--- src/rtl/gcd.sv ---
// Iterative subtract/swap Euclid GCD engine with a start/valid handshake.
// result_valid stays high in IDLE until the next job is accepted.
module gcd #(
    parameter int W = 10
) (
    input  logic         clk,
    input  logic         rst,
    input  logic         start,
    input  logic [W-1:0] A_in,
    input  logic [W-1:0] B_in,
    output logic [W-1:0] result,
    output logic         result_valid
);

    typedef enum logic {
        IDLE = 1'b0,
        BUSY = 1'b1
    } state_t;

    state_t       state;
    logic [W-1:0] a;
    logic [W-1:0] b;

    // NOTE: all state, including result, uses non-blocking assignments so the
    // swap below reads the pre-edge values of both a and b.
    always_ff @(posedge clk or negedge rst) begin
        if (!rst) begin
            state        <= IDLE;
            a            <= '0;
            b            <= '0;
            result       <= '0;
            result_valid <= 1'b0;
        end else begin
            unique case (state)
                IDLE: begin
                    if (start) begin
                        a            <= A_in;
                        b            <= B_in;
                        result_valid <= 1'b0;
                        state        <= BUSY;
                    end
                end
                BUSY: begin
                    if (b == '0) begin
                        result       <= a;
                        result_valid <= 1'b1;
                        state        <= IDLE;
                    end else if (a < b) begin
                        a <= b;
                        b <= a;
                    end else begin
                        a <= a - b;
                    end
                end
                default: state <= IDLE;
            endcase
        end
    end

endmodule

--- config.mk ---
export PLATFORM = ihp-sg13g2
export DESIGN_NAME = gcd
export DESIGN_NICKNAME = d
export VERILOG_FILES = /design/src/rtl/gcd.sv
export SDC_FILE = /design/constraint.sdc
export NUM_CORES = 1
export LEC_CHECK = 0
export ABC_AREA = 0
export BUFFER_PORTS_ARGS = -buffer_cell sg13g2_buf_2
export CORE_UTILIZATION = 25
export CTS_CLUSTER_SIZE = 5
export DETAILED_ROUTE_END_ITERATION = 6
export PLACE_DENSITY = 0.5
export SLEW_MARGIN = 20
export SYNTH_ARGS = -nofsm -noshare
export SYNTH_HDL_FRONTEND = slang
export SYNTH_SLANG_ARGS = --single-unit
--- constraint.sdc ---
create_clock -name clk -period 1.7 [get_ports clk]
set_input_delay 0.17 -clock clk [delete_from_list [all_inputs] [get_ports clk]]
set_output_delay 0.17 -clock clk [all_outputs]
set_load 0.03 [all_outputs]
== Yosys cells after proc, flatten, opt, wreduce, memory -nomap -nowiden ==
Cells that the tools add are included.
Word-level totals
  bits in registers: 32
  input bits: 23
  output and inout port bits: 11
  logic and storage cells: 31
Cells by class
  add/sub/neg operators: 1
  magnitude comparators: 1
  equal/unequal tests: 4
  multiplexer cells: 14
  bitwise operators: 1
  reduce and logical (&&, ||, !) cells: 5
Operator list (number)
  two-way mux 10 bit: 6
  case mux 10 bit (2 select lines): 2
  logical NOT 10 bit: 1
  < comparator 10 bit: 1
  subtractor 10 bit: 1
  AND reduction 2 bit: 3
  two-way mux 1 bit: 4
  != test 2 x 1 -> 1 bit (second input constant): 2
  != test 2 bit (second input constant): 2
  case mux 1 bit (2 select lines): 2
  AND reduction 3 bit: 1
  NOT 1 bit: 1

== Depth between registers and ports, before layout ==
Gate-level depths: netlist (run 1).
  depth after elaboration: 4
  depth in mapped cells: 9
  gate-level depth less buffers: 7

== Worst setup path after synthesis (run 1) ==
OpenSTA, ideal clock, no wires.
  kind: register to register
  start: reg a[3]
  end: reg a[7]
  setup time: 0.124 ns
  data arrival time: 1.527 ns
  data required time: 1.576 ns
  setup slack: 0.050 ns
  cell stages (with the launch flop): 9
  path buffers: 1
  clock period less this slack: 1.650 ns
  cell sequence: dfrbpq_1 -> nor2b_1 -> or2_2 -> a221oi_1 -> a221oi_1 -> nor4_2 -> buf_8 -> a21oi_2 -> or4_1
On the way
  word-level cells in the longest chain between the ends: 4
  elaborated cells between the ends (all ways): 5
  those cells by class: 1 x add/sub; 1 x order compare; 3 x mux
Ends and longest elaborated chain
  start, declared: line 21  | logic [W-1:0] a;
  start signal, assigned: line 37  | a <= A_in;
  start signal, assigned: line 52  | a <= a - b;
  subtractor 10 bit / < comparator 10 bit (equally long branches): line 52, 48
  two-way mux 10 bit *: line 48  | end else if (a < b) begin
  two-way mux 10 bit *: line 44  | if (b == '0) begin
  case mux 10 bit (2 select lines) *: line 34  | unique case (state)
Mark *: on every way between the ends. The rest lies on a longest branch, timed or not. The select of a mux whose other input is x is not followed.
A chain may end at the register's enable or synchronous reset.

== Final worst setup path (run 1) ==
  start: reg a[0]
  end: reg b[2]
On the way
  word-level cells in the longest chain between the ends: 3
Ends and longest elaborated chain
  < comparator 10 bit: line 48
  != test 2 x 1 -> 1 bit (no source line)
  AND reduction 3 bit (no source line)
  end signal, assigned: line 38  | b <= B_in;
  end, declared: line 22  | logic [W-1:0] b;
Every way passes these cells.

==> qor.yml, run 1 <==
clock_tree:
  cts_tree: "done"
  root_buffer: "buf_4"
  hold_buffers: 0
  htreeDepth: 3
  clk_pin_slew_ns: 0.04
  clock-sinks: 32
  clk_latency_ns: 0.23
  cts_buffer_depth: 2
  cts_inserted_buffers: 9
cells_and_area:
  nets: 353
  finish.utilization: 0.297
  drive_gt1_frac: 0.195
  antenna_cells: 0
  syn_to_final_growth_pct: 16.7
  fin_area_um2: 4390
  n_fill_cell: 1034
power_and_ir_drop:
  p_int_mw: 2.42
  ir_worst_vdd_mv: 8.92
  p_per_area_nw_per_um2: 863
  p_leak_nw: 657
  p_sw_frac: 0.360
  pwr-share-comb: 0.501
  p_sw_mw: 1.36
  clkPwrFrac: 0.100
  p_seq_frac: 0.399
  power_mw: 3.78
grt:
  grt_max_degree: 9
  grt_pass1_wl_mm: 14.1
  grt.total_usage: 0.0523
  grt_pass1_vias: 2155
  antenna_found_initial: 0
  grt-ovfl-total: 0
sta:
  layout_min_cycle_time_ns: 1.60
  hold_viol_final: 0
  finalCritPeriodShare: 0.942
  fin_skew_ns: 0.00521
  fanout_violations: 0
  slew_headroom: 0.882
  grt_setup_unrepaired: "yes"
  tightest_slew_ns: 0.295
  max_freq_ghz: 0.624
  final-setup-viol-count: 0
  whs_ns: 0.123
  slew_violations: 0
synthesis:
  synth.yosys.seq_area_share: 0.417
  synthesis.area_um2: 3760
  synth_top_area_frac: 0.417
  postSynthCellCount: 255
  yosysTopAreaCell: "dfrbpq_1"
  yosysWarnings: 1
  synth_area_leaders: "dfrbpq_1, a221oi_1, nand2_1, nor2_1, o21ai_1"
  syn_area_per_cell_um2: 14.7
  ys_types: 32
  synth_fp_nets: 278
  synth.ff_latch_count: 32
placement:
  gp_congestion: 0.469
  port_buffers: 33
  post_dp_cell_area_um2: 4170
  hpwl_mm: 7.14
setup_path:
  cp_top_family: "compound AO/OA/AOI/OAI gates"
  endpoint_kind: "flip-flop"
  startpoint_type: "flip-flop"
  worstReg2RegStart: "a[0]"
  crit_fanout: 6
  crit_required_ns: 1.78
  crit_buf_inv: 1
  cpPeakStageDelay_ns: 0.24
  critical_path.startpoint: "a[0]"
  worstSetupPathType: "flip-flop to flip-flop"
  critical_path.cell_chain: "nand2b_2 > o21ai_1 > a21o_2 > a221oi_1 > nor4_2 > o21ai_1 > buf_2 > a221oi_1"
  cp.arrival_ns: 1.68
  crit_slowest_cell: "nor4_2"
drt:
  num_vias: 2079
  first_pass_iters: 4
  wl_metal4_um: 294
  dr_wl_metal3_mm: 4.30
  viasPerCell: 6.34
  metal2Wirelength_mm: 4.66
  routed_wl_mm: 9.26
  drt-wirelength-per-cell_um: 28.2
  drcViolationCount: 0
  drt_iter0_drc: 148
  antenna_left: 0
floorplan:
  num_io_pins: 34
  tap_cells: 0
  dieArea_um2: 24800
  row_count: 32
  die_y_um: 158
  die_w_um: 158
  start_util: 0.255
  core_um2: 14700
hold_path:
  min_from: "B_in[5]"
  hold_path_class: "input pin to flip-flop"
run_status:
  status: "finished clean"
run:
  drv_cap: 0
-- logic make-up after synthesis --
| kind of cell | synth area share |
|---|---|
| AOI/OAI and AO/OA | 0.191 |
| DFF | 0.417 |
| buffers and inverters | 0.0691 |
| xor gates and xnor gates | 0.0232 |
| muxes | 0.00966 |
| and+or+nand+nor | 0.290 |
-- cell usage in the layout (no fill, tap or decap), types with 5 or more instances in the layout --
cell	Yosys	final
buf_2	1	39
nor2_1	22	22
a21oi_1	15	14
dfrbpq_1	32	30
buf_4	3	10
nand2_1	37	37
or4_2	5	5
and3_1	6	6
xnor2_1	6	6
nand2b_1	7	7
o21ai_1	17	17
inv_1	24	24
nand3_1	14	14
buf_1	4	34
a221oi_1	22	22
a22oi_1	5	5
nor2b_1	5	5
-- power groups by stage --
stage	combinational (mW)	sequential, mW	clock, mW
2_1_floorplan	1.41	1.50	0
3_3_place_gp	1.78	1.51	0
3_5_place_dp	1.78	1.52	0
4_1_cts	1.82	1.51	0.387
5_1_grt	2.12	1.54	0.425
6_report	1.90	1.51	0.378
-- tightest hold or removal path, cell delays in order --
cell and delay, ns:
buf_2 0.06, nor2_1 0.06, a221oi_1 0.04
-- state kept, by name, summed over array words and instances, names as in the netlist --
name          flops
b                10
result           10
state             1
a                10
result_valid      1
-- cells in the mapped netlist (all sizes together) --
cell	instances
nand4	3
nand2	38
buf	10
a21o	3
nor3	2
mux2	2
a22oi	5
o21ai	17
or2	2
nand2b	9
and3	6
inv	24
nor2b	5
nor4	5
a221oi	22
dfrbpq	32
a21oi	16
nor2	22
xnor2	6
nand3	14
nand3b	2
and2	1
or4	9
-- final cells by class --
type                    instances  area (µm²)  area share
multi-input cells             189        1940       0.442
repair buffers                 74         615       0.140
flip-flops and latches         32        1570       0.358
inverters                      24         131      0.0298
clock buffers                   9         131      0.0298
-- worst paths after layout --
path                       cells past startpoint        end  slack, ns
max                                            8       b[2]        0.1
min                                            3       b[5]       0.12
max reg2reg                                    8       b[2]        0.1
min reg2reg                                    2  result[7]       0.28
max in group asynchronous                      3  result[6]       1.05
min in group asynchronous                      1       b[5]       0.21
-- timing repair --
item | CTS | global route
pin swaps | 1 | 10
gates resized for setup | 1 | 4
setup buffers | 1 | 8
endpoints found under the setup margin | 5 | 13
-- layer usage --
metal   vias to the layer above  part of all wire  track usage
Metal5                        -                 0            0
Metal4                        0             0.032            0
Metal1                     1091                 -            -
Metal2                      949              0.50        0.125
Metal3                       39              0.46       0.0879
-- through the flow --
stage	setup WS (ns)	cells	setup TNS, ns
after detailed placement	-0.0247	310	-0.0247
final	0.0983	328	0
after global routing	-0.00871	328	-0.0122
after CTS	0.0501	320	0
after global placement	0.0887	310	0
after floorplan	0.0495	255	0
(Power assumes the default switching activity.)
==> run 2: changes to the inputs <==
Settings changed: CAP_MARGIN from default to 15, CORE_ASPECT_RATIO from default to 1.25.
==> qor.yml, run 2 (synthesis results as in run 1) <==
run_status:
  status: "finished clean"
setup_path:
  ff2ff_path_depth: 9
  critical_path.startpoint: "a[3]"
  cpPeakStageDelay_ns: 0.25
  crit_slowest_cell: "nor4_2"
  r2r-end: "b[2]"
  crit_required_ns: 1.78
  cp.depth: 9
  critical_path.cell_chain: "nor2b_1 > or2_2 > a221oi_1 > buf_2 > a221oi_1 > nor4_2 > o21ai_1 > buf_1 > a221oi_1"
  crit_buf_inv: 2
  startpoint_type: "flip-flop"
  crit_top_cell: "a221oi_1"
  cp_top_family: "compound AO/OA/AOI/OAI gates"
  critPathCapture: "b[2]"
  crit_fanout: 5
  worstReg2RegStart: "a[3]"
  cp.arrival_ns: 1.74
  endpoint_kind: "flip-flop"
  worstSetupPathType: "flip-flop to flip-flop"
  r2r_setup_slack_ns: 0.05
grt:
  antenna_found_initial: 0
  grt_pass1_wl_mm: 14.2
  grt-ovfl-total: 0
  grt_pass1_vias: 2194
  grt.total_usage: 0.0531
  grt_max_degree: 9
sta:
  final-setup-viol-count: 0
  slew_headroom: 0.861
  finalCritPeriodShare: 0.973
  fin_skew_ns: 0.00402
  layout_min_cycle_time_ns: 1.65
  tns_ns: 0
  hold_viol_final: 0
  tightest_slew_ns: 0.347
  slew_violations: 0
  fanout_violations: 0
  max_freq_ghz: 0.604
floorplan:
  num_io_pins: 34
  start_util: 0.261
  core_um2: 14400
  row_count: 35
  die_y_um: 172
  die_w_um: 145
  dieArea_um2: 24900
  tap_cells: 0
cells_and_area:
  final_common_cell: "buf_2"
  instances_no_fill: 320
  top_regs: "a: 10 flops, b: 10 flops, result: 10 flops"
  antenna_cells: 0
  drive_gt1_frac: 0.191
  syn_to_final_growth_pct: 15.0
  multi_input_area_um2: 1940
  nets: 345
  final_cell_mix: "buf_2, nand2_1, dfrbpq_1"
  regArea_um2: 1570
  finish.utilization: 0.300
  n_fill_cell: 1016
run:
  drv_cap: 0
drt:
  metal2Wirelength_mm: 4.69
  antenna_left: 0
  drt_iter0_drc: 109
  dr_wl_metal3_mm: 4.16
  wl_metal4_um: 237
  viasPerCell: 6.58
  num_vias: 2106
  drcViolationCount: 0
  drt-wirelength-per-cell_um: 28.5
  routed_wl_mm: 9.13
  first_pass_iters: 4
clock_tree:
  hold_buffers: 0
  cts_tree: "done"
  cts_buffer_depth: 2
  cts_inserted_buffers: 9
  htreeDepth: 3
  clk_pin_slew_ns: 0.04
  clock-sinks: 32
  root_buffer: "buf_4"
  clk_latency_ns: 0.22
placement:
  hpwl_mm: 7.22
  port_buffers: 33
  dp_cells: 308
  gp_congestion: 0.484
hold_path:
  hold_path_class: "input pin to flip-flop"
power_and_ir_drop:
  ir_worst_vdd_mv: 6.48
  p_per_area_nw_per_um2: 875
  p_leak_nw: 641
## run 2: cell count changes in the layout (fill, tap and decap cells not counted)
cell	previous run	this run
dfrbpq_2	2	0
buf_2	39	38
buf_1	34	27
dfrbpq_1	30	32
## run 2: report_power, final
part / switching [mW] / internal [mW] / total (mW)
Sequential: 0.140 / 1.37 / 1.51
Combinational: 1.05 / 0.848 / 1.90
Clock: 0.181 / 0.193 / 0.374
## run 2: worst min path at each step
stage                    from        end  slack [ns]  depth (start not counted)
finish                B_in[4]       b[4]        0.13                          3
global route          B_in[5]       b[5]        0.11                          3
detailed placement  result[8]  result[8]        0.28                          2
CTS                   B_in[6]       b[6]        0.11                          3
global placement    result[1]  result[1]        0.27                          2
floorplan                 rst       a[0]        0.27                          0
## run 2: worst reg2reg max path, delay by kind of cell (launching register included)
kind	cells	stage delay (ns)
compound gates	4	0.56
simple gates	3	0.48
buf+inv	2	0.27
flops	1	0.19
## run 2: per-layer routing
metal,GRT usage,share of wire
Metal2,0.138,0.51
Metal3,0.0822,0.45
Metal4,0,0.026
Metal5,0,0.0055
## run 2: cell type report
cell class	instances	area share
repair buffers	66	0.128
flip-flops and latches	32	0.363
multi-input cells	189	0.448
clock buffers	9	0.0302
inverters	24	0.0302
## run 2: what timing repair did
action | CTS | global route
setup buffers | 1 | 2
endpoints found under the hold margin | 0 | 0
setup endpoints to repair | 12 | 15
gates cloned | 0 | 0
resized for setup | 0 | 3
pin swaps | 1 | 2
## run 2: metrics by stage
step | hold WS, ns | setup slack [ns] | instance area [µm²] | power (mW)
floorplan | 0.267 | 0.0495 | 3760 | 2.91
global placement | 0.272 | 0.0276 | 4160 | 3.31
finish | 0.128 | 0.0451 | 4320 | 3.78
CTS | 0.114 | 0.0156 | 4300 | 3.73
global route | 0.110 | -0.00757 | 4320 | 4.06
detailed placement | 0.277 | -0.0403 | 4160 | 3.32
==> run 3: changes to the inputs <==
Settings changed: BUFFER_PORTS_ARGS -buffer_cell sg13g2_buf_2 to default, CAP_MARGIN 15 to default, CORE_ASPECT_RATIO 1.25 to default, DONT_BUFFER_PORTS from default to 1, PLACE_DENSITY 0.5 to 0.47.
==> qor.yml, run 3 (synthesis results as in run 1) <==
run_status:
  status: "finished clean"
setup_path:
  r2r_setup_slack_ns: 0.07
  crit_slowest_cell: "and2_1"
  endpoint_kind: "flip-flop"
  worstSetupPathType: "flip-flop to flip-flop"
  crit_fanout: 5
  cpPeakStageDelay_ns: 0.27
  cp.arrival_ns: 1.73
  startpoint_type: "flip-flop"
  ff2ff_path_depth: 9
  crit_required_ns: 1.80
  r2r-end: "b[2]"
  worstReg2RegStart: "a[3]"
  critical_path.cell_chain: "nor2b_2 > or2_2 > a221oi_1 > buf_2 > a221oi_1 > nor4_2 > and2_1 > buf_1 > a221oi_1"
  crit_top_cell: "a221oi_1"
power_and_ir_drop:
  p_sw_frac: 0.356
  p_leak_nw: 682
  p_per_area_nw_per_um2: 950
  ir_worst_vdd_mv: 8.08
  clkPwrFrac: 0.097
  power_mw: 3.84
  p_seq_frac: 0.399
  p_sw_mw: 1.37
  p_int_mw: 2.47
  pwr-share-comb: 0.504
sta:
  fanout_violations: 0
  max_freq_ghz: 0.615
  slew_violations: 0
  grt_setup_unrepaired: "yes"
  final-setup-viol-count: 0
  setup_slack_ns: 0.0737
  tightest_slew_ns: 0.297
  slew_headroom: 0.882
  fin_skew_ns: 0.00519
  layout_min_cycle_time_ns: 1.63
  hold_viol_final: 0
  finalCritPeriodShare: 0.957
drt:
  num_vias: 1930
  drt_iter0_drc: 158
  wl_metal4_um: 118
  first_pass_iters: 4
  metal2Wirelength_mm: 4.45
  drt-wirelength-per-cell_um: 31.7
  drcViolationCount: 0
  routed_wl_mm: 9.02
  viasPerCell: 6.77
  antenna_left: 0
  dr_wl_metal3_mm: 4.45
grt:
  grt_util_metal2: 0.114
  top_usage_layer: "Metal2"
  grt_pass1_wl_mm: 13.5
  grt_pass1_vias: 1972
  use_metal3: 0.0887
  grt_max_degree: 33
  grt-ovfl-total: 0
  metal4_usage: 0
  antenna_found_initial: 0
  grt.total_usage: 0.0502
clock_tree:
  htreeDepth: 3
  clock-sinks: 32
  cts_inserted_buffers: 9
  root_buffer: "buf_4"
  cts_tree: "done"
  cts_buffer_depth: 2
  clk_latency_ns: 0.23
  hold_buffers: 0
  clk_pin_slew_ns: 0.04
cells_and_area:
  nets: 310
  final_cell_mix: "nand2_1, dfrbpq_1, inv_1"
  fin_area_um2: 4040
  drive_gt1_frac: 0.112
  antenna_cells: 0
  final_common_cell: "nand2_1"
  syn_to_final_growth_pct: 7.58
  n_fill_cell: 1025
  top_regs: "a: 10 flops, b: 10 flops, result: 10 flops"
hold_path:
  hold_path_class: "input pin to asynchronous set/reset pin"
floorplan:
  core_um2: 14700
  row_count: 32
  start_util: 0.255
  dieArea_um2: 24800
  die_w_um: 158
  tap_cells: 0
  num_io_pins: 34
  die_y_um: 158
run:
  drv_cap: 0
placement:
  post_dp_cell_area_um2: 3840
  gp_congestion: 0.481
  pre_cts_ws_ns: 0.0270
  port_buffers: 0
  hpwl_mm: 6.94
## run 3: cell count changes in the layout (fill, tap and decap cells not counted), sizes merged
cell,change
buf,-35
## run 3: layout make-up
cell class	instances	area [µm²]	share of cell area
Inverter	24	131	0.0323
Clock buffer	9	131	0.0323
Sequential cell	32	1570	0.388
Timing Repair Buffer	31	276	0.0682
Multi-Input combinational cell	189	1940	0.479
## run 3: what timing repair did
| item | 4_1_cts | 5_1_grt |
|---|---|---|
| gates resized for setup | 0 | 8 |
| setup buffers | 0 | 5 |
| endpoints found under the setup margin | 0 | 17 |
## run 3: metal layers
| metal | part of all wire | vias up |
|---|---|---|
| Metal5 | 0 | - |
| Metal4 | 0.013 | 0 |
| Metal3 | 0.49 | 25 |
| Metal2 | 0.49 | 901 |
| Metal1 | - | 1004 |
## run 3: critical path: cells and delay by family (launching register included)
family | cells | cell delay [ns]
compound gates | 3 | 0.31
buf+inv | 2 | 0.26
flops | 1 | 0.20
simple gates | 4 | 0.74
## run 3: power groups by stage
stage                     sequential, mW  combinational [mW]  clock [mW]
after floorplan                     1.50                1.41           0
after global routing                1.55                2.13       0.419
final                               1.53                1.93       0.374
after global placement              1.54                1.81           0
after detailed placement            1.54                1.82           0
after CTS                           1.53                1.83       0.391
## run 3: worst max path at each step
stage                     cells after the start  from  slack (ns)    to
after floorplan                               8  a[3]        0.05  a[7]
after global placement                        9  a[3]        0.09  b[7]
after detailed placement                      9  a[3]        0.03  b[7]
after CTS                                     9  a[3]        0.03  b[2]
after global routing                          9  a[3]       -0.03  b[2]
final                                         9  a[3]        0.07  b[2]
## run 3: stage by stage
stage               TNS (ns)   util  cells  hold WS, ns
floorplan                  0      -    255        0.267
global placement           0  0.261    271        0.290
detailed placement         0  0.261    271        0.290
CTS                        0  0.270    280       0.0501
global route          -0.137  0.274    285       0.0258
finish                     0  0.274    285       0.0414
